===== config.mk =====
export PLATFORM = asap7
export DESIGN_NAME = multicycle_controller
export DESIGN_NICKNAME = d
export VERILOG_FILES = /design/src/rtl/mc_pkg.sv /design/src/rtl/alu_decoder.sv /design/src/rtl/multicycle_controller.sv
export SDC_FILE = /design/constraint.sdc
export NUM_CORES = 1
export LEC_CHECK = 0
export ABC_AREA = 1
export BUFFER_PORTS_ARGS = -buffer_cell BUFx2_ASAP7_75t_R
export CORE_MARGIN = 1
export CORE_UTILIZATION = 33
export CORNER = TC
export CTS_CLUSTER_DIAMETER = 40
export DETAILED_ROUTE_END_ITERATION = 16
export GPL_TIMING_DRIVEN = 0
export PLACE_DENSITY = 0.66
export SLEW_MARGIN = 15
export SYNTH_ARGS = -nofsm -noshare
export SYNTH_HDL_FRONTEND = slang
export SYNTH_HIERARCHICAL = 1
export SYNTH_MINIMUM_KEEP_SIZE = 0
export SYNTH_SLANG_ARGS = --single-unit

===== constraint.sdc =====
# times in ps, capacitances in fF
create_clock -name clk -period 285 [get_ports clk]
set_input_delay 28.5 -clock clk [delete_from_list [all_inputs] [get_ports clk]]
set_output_delay 28.5 -clock clk [all_outputs]
set_load 0.5 [all_outputs]

===== src/rtl/mc_pkg.sv =====
// mc_pkg: shared state, opcode, ALU-control and mux-select encodings for the multicycle controller.
package mc_pkg;
  typedef enum logic [3:0] {
    FETCH, DECODE, MEMADR, MEMREAD, MEMWB, MEMWRITE,
    EXECUTER, EXECUTEI, ALUWB, BEQ, JAL, TRAP
  } statetype_t;
  localparam logic [6:0] OP_LW  = 7'b0000011;
  localparam logic [6:0] OP_SW  = 7'b0100011;
  localparam logic [6:0] OP_R   = 7'b0110011;
  localparam logic [6:0] OP_I   = 7'b0010011;
  localparam logic [6:0] OP_BEQ = 7'b1100011;
  localparam logic [6:0] OP_JAL = 7'b1101111;
  localparam logic [2:0] ALU_ADD = 3'b000;
  localparam logic [2:0] ALU_SUB = 3'b001;
  localparam logic [2:0] ALU_AND = 3'b010;
  localparam logic [2:0] ALU_OR  = 3'b011;
  localparam logic [2:0] ALU_SLT = 3'b101;
  localparam logic [1:0] ALUOP_ADD   = 2'b00;
  localparam logic [1:0] ALUOP_SUB   = 2'b01;
  localparam logic [1:0] ALUOP_FUNCT = 2'b10;
  localparam logic [1:0] SRCA_PC    = 2'b00;
  localparam logic [1:0] SRCA_OLDPC = 2'b01;
  localparam logic [1:0] SRCA_RS1   = 2'b10;
  localparam logic [1:0] SRCB_RS2   = 2'b00;
  localparam logic [1:0] SRCB_IMM   = 2'b01;
  localparam logic [1:0] SRCB_FOUR  = 2'b10;
  localparam logic [1:0] RES_ALUOUT    = 2'b00;
  localparam logic [1:0] RES_DATA      = 2'b01;
  localparam logic [1:0] RES_ALURESULT = 2'b10;
  localparam logic [1:0] IMM_I = 2'b00;
  localparam logic [1:0] IMM_S = 2'b01;
  localparam logic [1:0] IMM_B = 2'b10;
  localparam logic [1:0] IMM_J = 2'b11;
endpackage


===== src/rtl/alu_decoder.sv =====
// alu_decoder: maps ALUOp plus funct3/funct7b5/op[5] to the ALU control code.
module alu_decoder
  import mc_pkg::*;
(
  input  logic [1:0] alu_op,
  input  logic [2:0] funct3,
  input  logic       funct7b5,
  input  logic       op5,
  output logic [2:0] alu_control
);
  // op5 separates R-type sub from addi, whose instr[30] is just immediate bits
  always_comb
    alu_control = alu_op == ALUOP_ADD ? ALU_ADD :
                  alu_op == ALUOP_SUB ? ALU_SUB :
                  funct3 == 3'b000    ? ((funct7b5 & op5) ? ALU_SUB : ALU_ADD) :
                  funct3 == 3'b010    ? ALU_SLT :
                  funct3 == 3'b110    ? ALU_OR :
                  funct3 == 3'b111    ? ALU_AND : ALU_ADD;
endmodule


===== src/rtl/multicycle_controller.sv =====
// multicycle_controller: control FSM of the multicycle RV32I core.
// Define MC_ILLEGAL_TRAP_EN to trap unsupported opcodes and expose the illegal flag.
module multicycle_controller
  import mc_pkg::*;
#(
  parameter bit WAIT_MEM = 1'b1
) (
  input  logic       clk,
  input  logic       rst_n,
  input  logic [6:0] op,
  input  logic [2:0] funct3,
  input  logic       funct7b5,
  input  logic       Zero,
  input  logic       mem_ready,
  output logic       PCWrite,
  output logic       AdrSrc,
  output logic       MemWrite,
  output logic       IRWrite,
  output logic [1:0] ResultSrc,
  output logic [1:0] ALUSrcA,
  output logic [1:0] ALUSrcB,
  output logic [1:0] ImmSrc,
  output logic [2:0] ALUControl,
  output logic       RegWrite
`ifdef MC_ILLEGAL_TRAP_EN
  , output logic     illegal
`endif
);
`ifdef MC_ILLEGAL_TRAP_EN
  localparam statetype_t BAD_OP_NEXT = TRAP;
`else
  localparam statetype_t BAD_OP_NEXT = FETCH;
`endif
  statetype_t state, next_state;
  logic [1:0] alu_op;
  logic ready, pc_w, ir_w, reg_w, mem_w;
  assign ready = WAIT_MEM ? mem_ready : 1'b1;
  always_ff @(posedge clk or negedge rst_n)
    if (!rst_n) state <= FETCH;
    else state <= next_state;
  always_comb begin
    next_state = FETCH;
    case (state)
      FETCH:    next_state = ready ? DECODE : FETCH;
      DECODE:   next_state = (op == OP_LW || op == OP_SW) ? MEMADR :
                             op == OP_R   ? EXECUTER :
                             op == OP_I   ? EXECUTEI :
                             op == OP_BEQ ? BEQ :
                             op == OP_JAL ? JAL : BAD_OP_NEXT;
      MEMADR:   next_state = op[5] ? MEMWRITE : MEMREAD;
      MEMREAD:  next_state = ready ? MEMWB : MEMREAD;
      MEMWRITE: next_state = ready ? FETCH : MEMWRITE;
      EXECUTER, EXECUTEI, JAL: next_state = ALUWB;
      TRAP:     next_state = TRAP;
      default:  next_state = FETCH;
    endcase
  end
  always_comb begin
    pc_w = 1'b0;
    ir_w = 1'b0;
    reg_w = 1'b0;
    mem_w = 1'b0;
    AdrSrc = 1'b0;
    ResultSrc = RES_ALUOUT;
    ALUSrcA = SRCA_PC;
    ALUSrcB = SRCB_RS2;
    alu_op = ALUOP_ADD;
    case (state)
      FETCH: begin
        ALUSrcB = SRCB_FOUR;
        ResultSrc = RES_ALURESULT;
        ir_w = ready;
        pc_w = ready;
      end
      DECODE: begin
        ALUSrcA = SRCA_OLDPC;
        ALUSrcB = SRCB_IMM;
      end
      MEMADR: begin
        ALUSrcA = SRCA_RS1;
        ALUSrcB = SRCB_IMM;
      end
      MEMREAD: AdrSrc = 1'b1;
      MEMWB: begin
        ResultSrc = RES_DATA;
        reg_w = 1'b1;
      end
      MEMWRITE: begin
        AdrSrc = 1'b1;
        mem_w = 1'b1;
      end
      EXECUTER: begin
        ALUSrcA = SRCA_RS1;
        alu_op = ALUOP_FUNCT;
      end
      EXECUTEI: begin
        ALUSrcA = SRCA_RS1;
        ALUSrcB = SRCB_IMM;
        alu_op = ALUOP_FUNCT;
      end
      ALUWB: reg_w = 1'b1;
      BEQ: begin
        ALUSrcA = SRCA_RS1;
        alu_op = ALUOP_SUB;
        pc_w = Zero;
      end
      JAL: begin
        ALUSrcA = SRCA_OLDPC;
        ALUSrcB = SRCB_FOUR;
        pc_w = 1'b1;
      end
      default: ;
    endcase
  end
  // state is already FETCH during reset, so only the enables need forcing low
  assign PCWrite = rst_n & pc_w;
  assign IRWrite = rst_n & ir_w;
  assign RegWrite = rst_n & reg_w;
  assign MemWrite = rst_n & mem_w;
  always_comb
    ImmSrc = op == OP_SW  ? IMM_S :
             op == OP_BEQ ? IMM_B :
             op == OP_JAL ? IMM_J : IMM_I;
`ifdef MC_ILLEGAL_TRAP_EN
  assign illegal = state == TRAP;
`endif
  alu_decoder u_alu_decoder (
    .alu_op(alu_op),
    .funct3(funct3),
    .funct7b5(funct7b5),
    .op5(op[5]),
    .alu_control(ALUControl)
  );
endmodule


# Word-level counts from Yosys, hierarchy flattened

Index checks and enable logic that the tools add are counted.

Latch bits: 0
Memory bits (read-only): 0
Word-level logic and storage cells: 68
RAM bits: 0
Memories: 0
Output and inout bits: 16
Register bits: 4
Input port bits: 15

Muxes and demuxes: 29
Add/subtract/negate cells: 0
Div/mod/pow operators: 0
Eq/ne operators: 21
Reductions and logical operators: 12
Bitwise gates (word level): 5
Multiply operators: 0
Shift operators: 0
Magnitude comparators: 0

Operators with widths:

| operator           | number |
|---|---|
| $pmux 4 s7         | 1 |
| $mux 3             | 8 |
| $mux 4             | 5 |
| $eq 4x3->1 const B | 4 |
| $eq 4x4->1 const B | 4 |
| $pmux 2 s2         | 4 |
| $eq 7x6->1 const B | 2 |
| $eq 7x7->1 const B | 2 |
| $reduce_or 2->1    | 5 |
| $eq 4x2->1 const B | 2 |
| $mux 2             | 4 |
| $eq 7x2->1 const B | 1 |
| $eq 7x5->1 const B | 1 |
| $eq 3x3->1 const B | 2 |
| $mux 1             | 6 |
| $reduce_or 3->1    | 2 |
| $and 1x1->1        | 5 |
| $eq 4x1->1 const B | 1 |
| $logic_not 4->1    | 1 |
| $reduce_or 4->1    | 1 |
| $eq 3x2->1 const B | 1 |
| $logic_not 3->1    | 1 |
| $pmux 1 s3         | 1 |
| $eq 2x1->1 const B | 1 |
| other kinds (2)    | 2 |

# Depth between registers and ports, before layout

Gate-level depths: netlist of the first run.

Word-level depth: 7
Gate-level depth with buffers: 6
Depth with buffers taken out: 6

# Hierarchy

The synthesis of the first run kept the hierarchy.

By module, submodules not included:

| module                | area each (um2) | cells an instance | times used | sequential area each (um2) |
|---|---|---|---|---|
| multicycle_controller | 8.821           | 80                | 1          | 1.516 |
| alu_decoder           | 0.977           | 10                | 1          | 0.000 |

# Least setup slack after synthesis of the first run

No wires, ideal clock.

Path type: flip-flop to output port
Start: register state[2]
End: output port ALUSrcB[0]
Arrival: 189.7 ps
Setup slack: 66.8 ps
Data required time: 256.5 ps
Buffers on the path: 0
Stages on the path, launching flop included: 6
Path through: DFFASRHQNx1 NAND2x2 INVx4 NAND2x2 INVx3 OR3x1

Longest elaborated chain between the ends: 3
Elaborated cells between the ends (all ways): 8
Classes of those cells: eq/ne (4); mux (1); reduce/logical (3)

Ends and longest elaborated chain:

| element                                                      | RTL line                    | text |
|---|---|---|
| from (decl)                                                  | multicycle_controller.sv:34 | `statetype_t state, next_state;` |
| from (signal assigned)                                       | multicycle_controller.sv:40 | `else state <= next_state;` |
| $eq 4x3->1, or another cell as far along                     | multicycle_controller.sv:68 | `case (state)` |
| $reduce_or 3->1 (no line) or $reduce_or 2->1 (tied branches) | --                          |  |
| $pmux 2 s2 *                                                 | multicycle_controller.sv:68 |  |
| to (decl)                                                    | multicycle_controller.sv:21 | `output logic [1:0] ALUSrcB,` |

Mark *: on every way between the ends. The rest lies on a longest branch, timed or not.

# Worst setup path in the final report of the first run

Start: register state[0]
End: output port ALUSrcB[0]

The elaborated chain is that of the path after synthesis.

==> impl_metrics.json, run 1 <==
{
  "synthArstFlopShare_pct": 100,
  "row_count": 19,
  "tightest_slew_ps": 67.9,
  "fmax_ghz": 3.66,
  "firstDrtPassIters": 2,
  "grt_usage_pct": 4.45,
  "clkSinkCount": 4,
  "wl_per_cell_um": 1.11,
  "start_util_pct": 35.4,
  "die_x_um": 7.45,
  "drive_gt1_share_pct": 52.3,
  "grt_overflow": 0,
  "fin_cells": 168,
  "vias_per_cell": 4.79,
  "dr_wl_m4_um": 9,
  "synth.cell_area_sq_um": 9.80,
  "gp_congestion": 0.459,
  "p_comb_share_pct": 55.8,
  "largest_reg_flops": 4,
  "clkTransAtPathRegs_ps": 10,
  "switchingPower_uw": 30.2,
  "utilization_pct": 49.9,
  "synth-seq-cells": 4,
  "layout_min_cycle_time_ps": 273,
  "top_register": "state",
  "grt_pass1_wl_um": 332,
  "route.detailed.drc": 0,
  "peakVddDrop_mv": 2.61,
  "path_max_fanout": 4,
  "final.period_utilization_pct": 95.8,
  "p_per_area_nw_per_um2": 5070,
  "endpoint_kind": "primary output",
  "slew_headroom_pct": 78.8,
  "cellLeakagePower_uw": 0.0119,
  "fp.coreArea_sq_um": 27.7,
  "wl_m3_um": 91,
  "setup_ws_ps": 12.1,
  "n_antenna_cell": 0,
  "ys_types": 22,
  "grt_pass1_vias": 831,
  "drv_cap": 0,
  "ys_warn_count": 33,
  "status": "finished, final reports clean",
  "drt_wl_total_um": 187,
  "wl_m2_um": 75,
  "slew_violations": 0,
  "root_buffer": "BUFx2",
  "finalNetCount": 147,
  "hold_viol": 0,
  "finClkSkew_ps": 1.52,
  "cp-start-kind": "register",
  "port_buffers": 30,
  "dieArea_sq_um": 55.5,
  "place_ws_ps": 37.4,
  "seqPwrFrac_pct": 20.5,
  "cts_tree": "built",
  "fp.dieH_um": 7.45,
  "cp_data_arrival_time_ps": 244,
  "cts_resized": 0,
  "clock_path_buffers": 2,
  "fin_hold_ws_ps": 3.03,
  "internal-power_uw": 39.9,
  "drt_iter0_markers": 9,
  "path_class": "reg -> out",
  "largest_registers": "state (4)",
  "routed-via-count": 805,
  "avgSynthCellArea_sq_um": 0.109,
  "place_inst": 161,
  "syn2layout_area_growth_pct": 41.2,
  "post_synth_inst_count": 90,
  "ios": 31,
  "grt_max_degree": 8,
  "worstHoldPathType": "in -> async",
  "power.share.clock_pct": 23.8,
  "setup_viol": 0,
  "synth_top_flop_cell": "DFFASRHQNx1",
  "cts_max_level": 1,
  "drtAntennaViolNets": 0,
  "numCtsBuffers": 3,
  "sw_frac_of_total_pct": 43.1,
  "yosysSeqAreaShare_pct": 15.5,
  "crit_required_ps": 257,
  "clk_latency_ps": 34,
  "dp_hpwl_um": 176
}
==> logic make-up after synthesis <==
logic type             count (synthesis)  synth area share (%)
AOI/OAI and AO/OA                     19                  21.3
other                                  1                 0.446
and+or+nand+nor                       48                  53.3
DFF                                    4                  15.5
buffers and inverters                 18                  9.52
==> metal layers <==
metal,part of all wire (%),track usage (%),vias to the layer above
M1,-,-,353
M2,40,9.27,405
M3,49,8.96,35
M4,4.8,0.942,12
M5,5.3,2.51,0
M6,0,0,0
M7,0,0,-
==> power groups by stage <==
stage	clock [uW]	combinational, uW	sequential [uW]
floorplan	0	25.0	15.2
global placement	0	37.0	15.4
detailed placement	0	37.4	15.4
CTS	16.9	37.7	15.2
global route	17.8	41.3	14.4
finish	16.7	39.1	14.3
==> Yosys cell counts (2+ instances only) <==
cell / instances / area share (%)
NOR2x1: 12 / 11
OR3x1: 2 / 1.8
INVx1: 12 / 5.4
NAND2x2: 8 / 12
AND2x2: 6 / 5.4
AO21x1: 6 / 5.4
AOI21x1: 5 / 6.0
NOR2x2: 7 / 10
INVx2: 3 / 1.8
OAI21x1: 4 / 4.8
NAND2x1: 9 / 8.0
INVx3: 2 / 1.5
OA21x2: 2 / 2.1
DFFASRHQNx1: 4 / 15
==> worst paths after layout <==
check / start / endpoint / slack, ps / depth (start not counted)
max in group asynchronous: rst_n / state[3] / 267 / 2
setup reg to reg: state[1] / state[0] / 75 / 7
hold reg to reg: state[1] / state[3] / 108 / 3
hold / removal: rst_n / state[0] / 3 / 2
min in group clk: op[5] / state[1] / 28 / 3
setup / recovery: state[0] / ALUSrcB[0] / 12 / 6
==> layout make-up <==
class / count / area (sq um)
clock buffers: 3 / 0.219
inverters: 18 / 0.933
well taps: 38 / 1.11
fillers: 155 / 13.9
flip-flops and latches: 4 / 1.52
multi-input cells: 67 / 7.30
tie cells: 4 / 0.175
repair buffers: 34 / 2.58
==> critical path, cell delays in order, from the launching register on <==
cell and delay (ps):
DFFASRHQNx1 84, INVx1 21, NOR2x1 20, NAND2x2 27
INVx2 11, OR3x1 28, BUFx2 19
==> metrics by stage <==
step / TNS (ps) / total power, uW / area, sq um
floorplan: 0 / 40.2 / 9.93
global placement: 0 / 52.4 / 13.2
detailed placement: 0 / 52.8 / 13.2
CTS: 0 / 69.8 / 13.5
global route: -0.0453 / 73.6 / 13.8
finish: 0 / 70.1 / 13.8
==> layout by cell type, fill, tap and decap left out, types with 3 or more instances in the layout <==
cell | netlist | routed
BUFx2 | 0 | 34
OAI21x1 | 4 | 4
INVx2 | 3 | 3
AOI21x1 | 5 | 5
NOR2x1 | 12 | 12
INVx1 | 12 | 12
AND2x2 | 6 | 6
DFFASRHQNx1 | 4 | 4
TIEHIx1 | 1 | 4
AO21x1 | 6 | 6
NAND2x1 | 9 | 9
NOR2x2 | 7 | 7
NAND2x2 | 8 | 8
==> repair_timing <==
action,CTS,global route
setup buffers,0,3
endpoints found under the hold margin,4,0
endpoints found under the setup margin,0,4
hold buffers,1,0
No activity file was read; power rests on OpenSTA's default activity.
==> inputs of run 2 (changes only) <==
Settings changed: PLACE_DENSITY 0.66 to default.
==> run 2 against run 1 <==
Net effect:
- routed wire length is 3.7% lower
- count of clock-buffer cells in the layout unchanged
- final cell count fell by 0.60%
- setup slack lost 1.2 ps
- clock power about the same
- global-route usage fell by 0.22 points
- fmax shrank 0.42%
- die area unchanged
- utilization down 0.32 points
- sequential share of layout area increased by 0.070 points
- critical path type unchanged
==> impl_metrics.json, run 2 (synthesis results as in run 1) <==
{
  "grt_pass1_wl_um": 323,
  "final.period_utilization_pct": 96.2,
  "cellLeakagePower_uw": 0.0116,
  "layout_min_cycle_time_ps": 274,
  "clkTransAtPathRegs_ps": 9,
  "vias_per_cell": 4.65,
  "nFillCells": 169,
  "drv_cap": 0,
  "grt_pass1_vias": 815,
  "row_count": 19,
  "placed_cell_area_sq_um": 13.2,
  "numCtsBuffers": 3,
  "drtAntennaViolNets": 0,
  "ios": 31,
  "top_register": "state",
  "root_buffer": "BUFx2",
  "rr_worst_depth": 7,
  "r2r_start": "state[1]",
  "mostFrequentLayoutCells": "BUFx2, INVx1, NOR2x1, NAND2x1, NAND2x2",
  "fp.coreArea_sq_um": 27.7,
  "cp-start-kind": "register",
  "endpoint_kind": "primary output",
  "worstHoldPathType": "in -> async",
  "syn2layout_area_growth_pct": 40.3,
  "dp_hpwl_um": 171,
  "finalNetCount": 146,
  "rrSetupSlack_ps": 74,
  "tns_ps": 0,
  "clkSinkCount": 4,
  "port_buffers": 30,
  "slew_violations": 0,
  "final_area_sq_um": 13.7,
  "tightest_slew_ps": 65.2,
  "route.detailed.drc": 0,
  "drt_wl_total_um": 180,
  "drive_gt1_share_pct": 51.9,
  "gp_congestion": 0.459,
  "largest_registers": "state (4)",
  "largest_reg_flops": 4,
  "hold_viol": 0,
  "cp-endpoint": "ALUControl[0]",
  "fmax_ghz": 3.65,
  "fp.dieH_um": 7.45,
  "grt_overflow": 0,
  "r2r_end": "state[0]",
  "setup_viol": 0,
  "slew_headroom_pct": 79.6,
  "die_x_um": 7.45,
  "cts_max_level": 1,
  "routed-via-count": 777,
  "path_max_fanout": 7,
  "cp_data_arrival_time_ps": 246,
  "grt_max_degree": 8,
  "firstDrtPassIters": 2,
  "cts_tree": "built",
  "finClkSkew_ps": 1.06,
  "clk_latency_ps": 33,
  "wl_per_cell_um": 1.08,
  "path_class": "reg -> out",
  "crit_required_ps": 257,
  "start_util_pct": 35.4,
  "final_common_cell": "BUFx2",
  "dieArea_sq_um": 55.5,
  "status": "finished, final reports clean",
  "critPathLaunch": "state[3]",
  "n_antenna_cell": 0,
  "peakVddDrop_mv": 2.51,
  "grt_usage_pct": 4.23,
  "drt_iter0_markers": 13,
  "clock_path_buffers": 2,
  "p_per_area_nw_per_um2": 5060,
  "rsz0062_at_grt": "no"
}
==> run 2: cell types whose count changed in the layout (fill, tap and decap cells not counted) <==
cell and change:
BUFx3 -1
==> run 2: final cells by class <==
cell class	instances	area (sq um)	share of cell area, %
tie cells	4	0.175	1.27
inverters	18	0.933	6.79
flip-flops and latches	4	1.52	11.0
clock buffers	3	0.219	1.59
multi-input cells	67	7.30	53.1
well taps	38	1.11	8.06
repair buffers	33	2.49	18.1
==> run 2: worst min path at each step <==
stage                     slack (ps)        to  cells past startpoint
final                              3  state[2]                      2
after global routing               3  state[1]                      2
after CTS                          3  state[2]                      2
after detailed placement          24  state[2]                      1
after global placement            24  state[2]                      1
after floorplan                    7  state[0]                      0
==> run 2: per-layer routing <==
layer	wire, um	global-route usage [%]
M2	74	9.24
M6	0	0
M4	11	1.01
M3	82	8.18
M5	12	2.22
M7	0	0
==> run 2: per-stage QoR <==
stage,utilization [%],setup slack [ps],power [uW],cells,hold slack (ps)
6_report,49.6,10.9,69.6,167,3.27
4_1_cts,48.8,0.894,69.5,165,3.14
3_3_place_gp,47.7,36.7,52.5,161,24.1
3_5_place_dp,47.7,37.8,52.7,161,24.2
5_1_grt,49.6,0.816,72.9,167,2.92
2_1_floorplan,-,66.8,40.2,93,7.34
==> run 2: where the power goes <==
| part | leakage (uW) | internal [uW] | total (uW) | switching (uW) |
|---|---|---|---|---|
| Sequential | 0.000610 | 12.3 | 14.3 | 1.97 |
| Combinational | 0.0108 | 17.0 | 38.9 | 21.9 |
| Clock | 0.000205 | 10.6 | 16.4 | 5.85 |
==> run 2: worst max-delay path, cell delays in order, from the launching register on <==
cell and delay, ps:
DFFASRHQNx1 74, INVx2 23, NOR2x2 22, AND2x2 32, INVx1 13, AOI21x1 15
AOI21x1 12, BUFx2 19
==> run 2: timing repair <==
action	CTS	global route
setup buffers	0	2
gates resized for setup	0	0
hold endpoints to repair	4	0
setup endpoints to repair	0	4
hold buffers	1	0
==> inputs of run 3 (changes only) <==
Clock period 285 ps to 302 ps, I/O delays scaled along.
==> run 3 against run 2 <==
Net effect:
- routed wire length down 0.56%
- via count down 1.5%
- critical path type unchanged
- final cell count down 1.2%
==> impl_metrics.json, run 3 (synthesis results as in run 1) <==
{
  "drt_wl_total_um": 179,
  "grt_pass1_vias": 815,
  "cts_tree": "built",
  "peakVddDrop_mv": 2.36,
  "route.detailed.drc": 0,
  "wl_m2_um": 73,
  "utilization_pct": 48.8,
  "cp-start-kind": "register",
  "path_class": "reg -> out",
  "place_ws_ps": 53.1,
  "finalNetCount": 144,
  "rrSetupSlack_ps": 85,
  "routed-via-count": 765,
  "clk_latency_ps": 33,
  "drive_gt1_share_pct": 51.2,
  "finClkSkew_ps": 1.05,
  "cts_resized": 0,
  "dr_wl_m4_um": 12,
  "die_x_um": 7.45,
  "root_buffer": "BUFx2",
  "drv_cap": 0,
  "place_inst": 161,
  "ios": 31,
  "multi_input_area_sq_um": 7.30,
  "endpoint_kind": "primary output",
  "ff_latch_area_sq_um": 1.52,
  "drtAntennaViolNets": 0,
  "clkSinkCount": 4,
  "fmax_ghz": 3.53,
  "layout_min_cycle_time_ps": 284,
  "final.period_utilization_pct": 93.9,
  "clkTransAtPathRegs_ps": 9,
  "grt_overflow": 0,
  "numCtsBuffers": 3,
  "drt_iter0_markers": 11,
  "path_cells": "NAND2x2 -> INVx4 -> NAND2x2 -> INVx3 -> OR3x1 -> BUFx2",
  "cp_data_arrival_time_ps": 253,
  "nFillCells": 167,
  "crit_buf_inv": 3,
  "path_max_fanout": 6,
  "setup_viol": 0,
  "slew_violations": 0,
  "grt_usage_pct": 4.23,
  "worstHoldPathType": "in -> async",
  "critPathSlowestCell": "DFFASRHQNx1",
  "r2r_end": "state[0]",
  "port_buffers": 30,
  "setup_ws_ps": 18.4,
  "final_common_cell": "BUFx2",
  "cts_max_level": 1,
  "wl_m3_um": 81,
  "cts_setup_buffers": 0,
  "largest_registers": "state (4)",
  "syn2layout_area_growth_pct": 37.9,
  "hold_viol": 0,
  "grt_pass1_wl_um": 323,
  "fp.coreArea_sq_um": 27.7,
  "slew_headroom_pct": 75.3,
  "dp_hpwl_um": 171,
  "crit_path_frequent_cell": "NAND2x2",
  "rr_worst_depth": 6,
  "row_count": 19,
  "top_register": "state",
  "gp_congestion": 0.459,
  "firstDrtPassIters": 2,
  "start_util_pct": 35.4,
  "vias_per_cell": 4.64,
  "clock_path_buffers": 2,
  "p_per_area_nw_per_um2": 4790,
  "p_total_uw": 64.7,
  "dieArea_sq_um": 55.5,
  "r2r_start": "state[2]",
  "tns_ps": 0,
  "grt_max_degree": 8,
  "fin_cells": 165,
  "rsz0062_at_grt": "no",
  "cp_top_family": "flip-flops",
  "mostFrequentLayoutCells": "BUFx2, INVx1, NOR2x1, NAND2x1, NAND2x2",
  "largest_reg_flops": 4,
  "slowest_delay_ps": 87,
  "wl_per_cell_um": 1.08,
  "status": "finished, final reports clean",
  "cellLeakagePower_uw": 0.0112,
  "n_antenna_cell": 0,
  "fp.dieH_um": 7.45,
  "tightest_slew_ps": 78.9,
  "crit_required_ps": 272
}
## run 3: changes by cell type in the layout (fill, tap and decap cells not counted)
| cell | change |
|---|---|
| BUFx3 | -1 |
| BUFx6f | -1 |
## run 3: through the flow
stage          hold slack, ps  cell area, sq um
2_1_floorplan            9.04              9.93
3_3_place_gp             25.8              13.2
3_5_place_dp             25.9              13.2
4_1_cts                  4.84              13.5
5_1_grt                  4.62              13.5
6_report                 4.88              13.5
## run 3: timing repair
| action | 4_1_cts | 5_1_grt |
|---|---|---|
| hold buffers | 1 | 0 |
| endpoints found under the hold margin | 4 | 0 |
| setup endpoints to repair | 0 | 0 |
## run 3: worst register-to-register path, delay by kind of cell, from the launching register on
family                 cells  stage delay [ps]
DFF                        1               87
and+or+nand+nor            4               75
buffers and inverters      1               20
AOI/OAI and AO/OA          1               16
## run 3: final cells by class
cell class / count / area share, %
repair buffers: 31 / 16.7
inverters: 18 / 6.90
multi-input cells: 67 / 54.0
flip-flops and latches: 4 / 11.2
well taps: 38 / 8.20
tie cells: 4 / 1.29
clock buffers: 3 / 1.62
## run 3: worst max path at each step
stage          startpoint    endpoint  cells past startpoint
6_report         state[2]  ALUSrcB[0]                      6
5_1_grt          state[2]  ALUSrcB[0]                      6
3_3_place_gp     state[2]  ALUSrcB[0]                      6
2_1_floorplan    state[2]  ALUSrcB[0]                      5
4_1_cts          state[2]  ALUSrcB[0]                      6
3_5_place_dp     state[2]  ALUSrcB[0]                      6
## run 3: power breakdown
| group | total [uW] | internal [uW] | switching, uW |
|---|---|---|---|
| combinational | 34.9 | 15.2 | 19.6 |
| sequential | 14.3 | 11.6 | 2.70 |
| clock | 15.5 | 9.96 | 5.53 |
## run 3: routing by layer
| metal | share of wire (%) | track usage, % | up-vias |
|---|---|---|---|
| M1 | - | - | 347 |
| M2 | 41 | 9.24 | 364 |
| M3 | 45 | 8.18 | 39 |
| M4 | 6.7 | 1.01 | 15 |
| M5 | 6.7 | 2.22 | 0 |
| M6 | 0 | 0 | 0 |
| M7 | 0 | 0 | - |
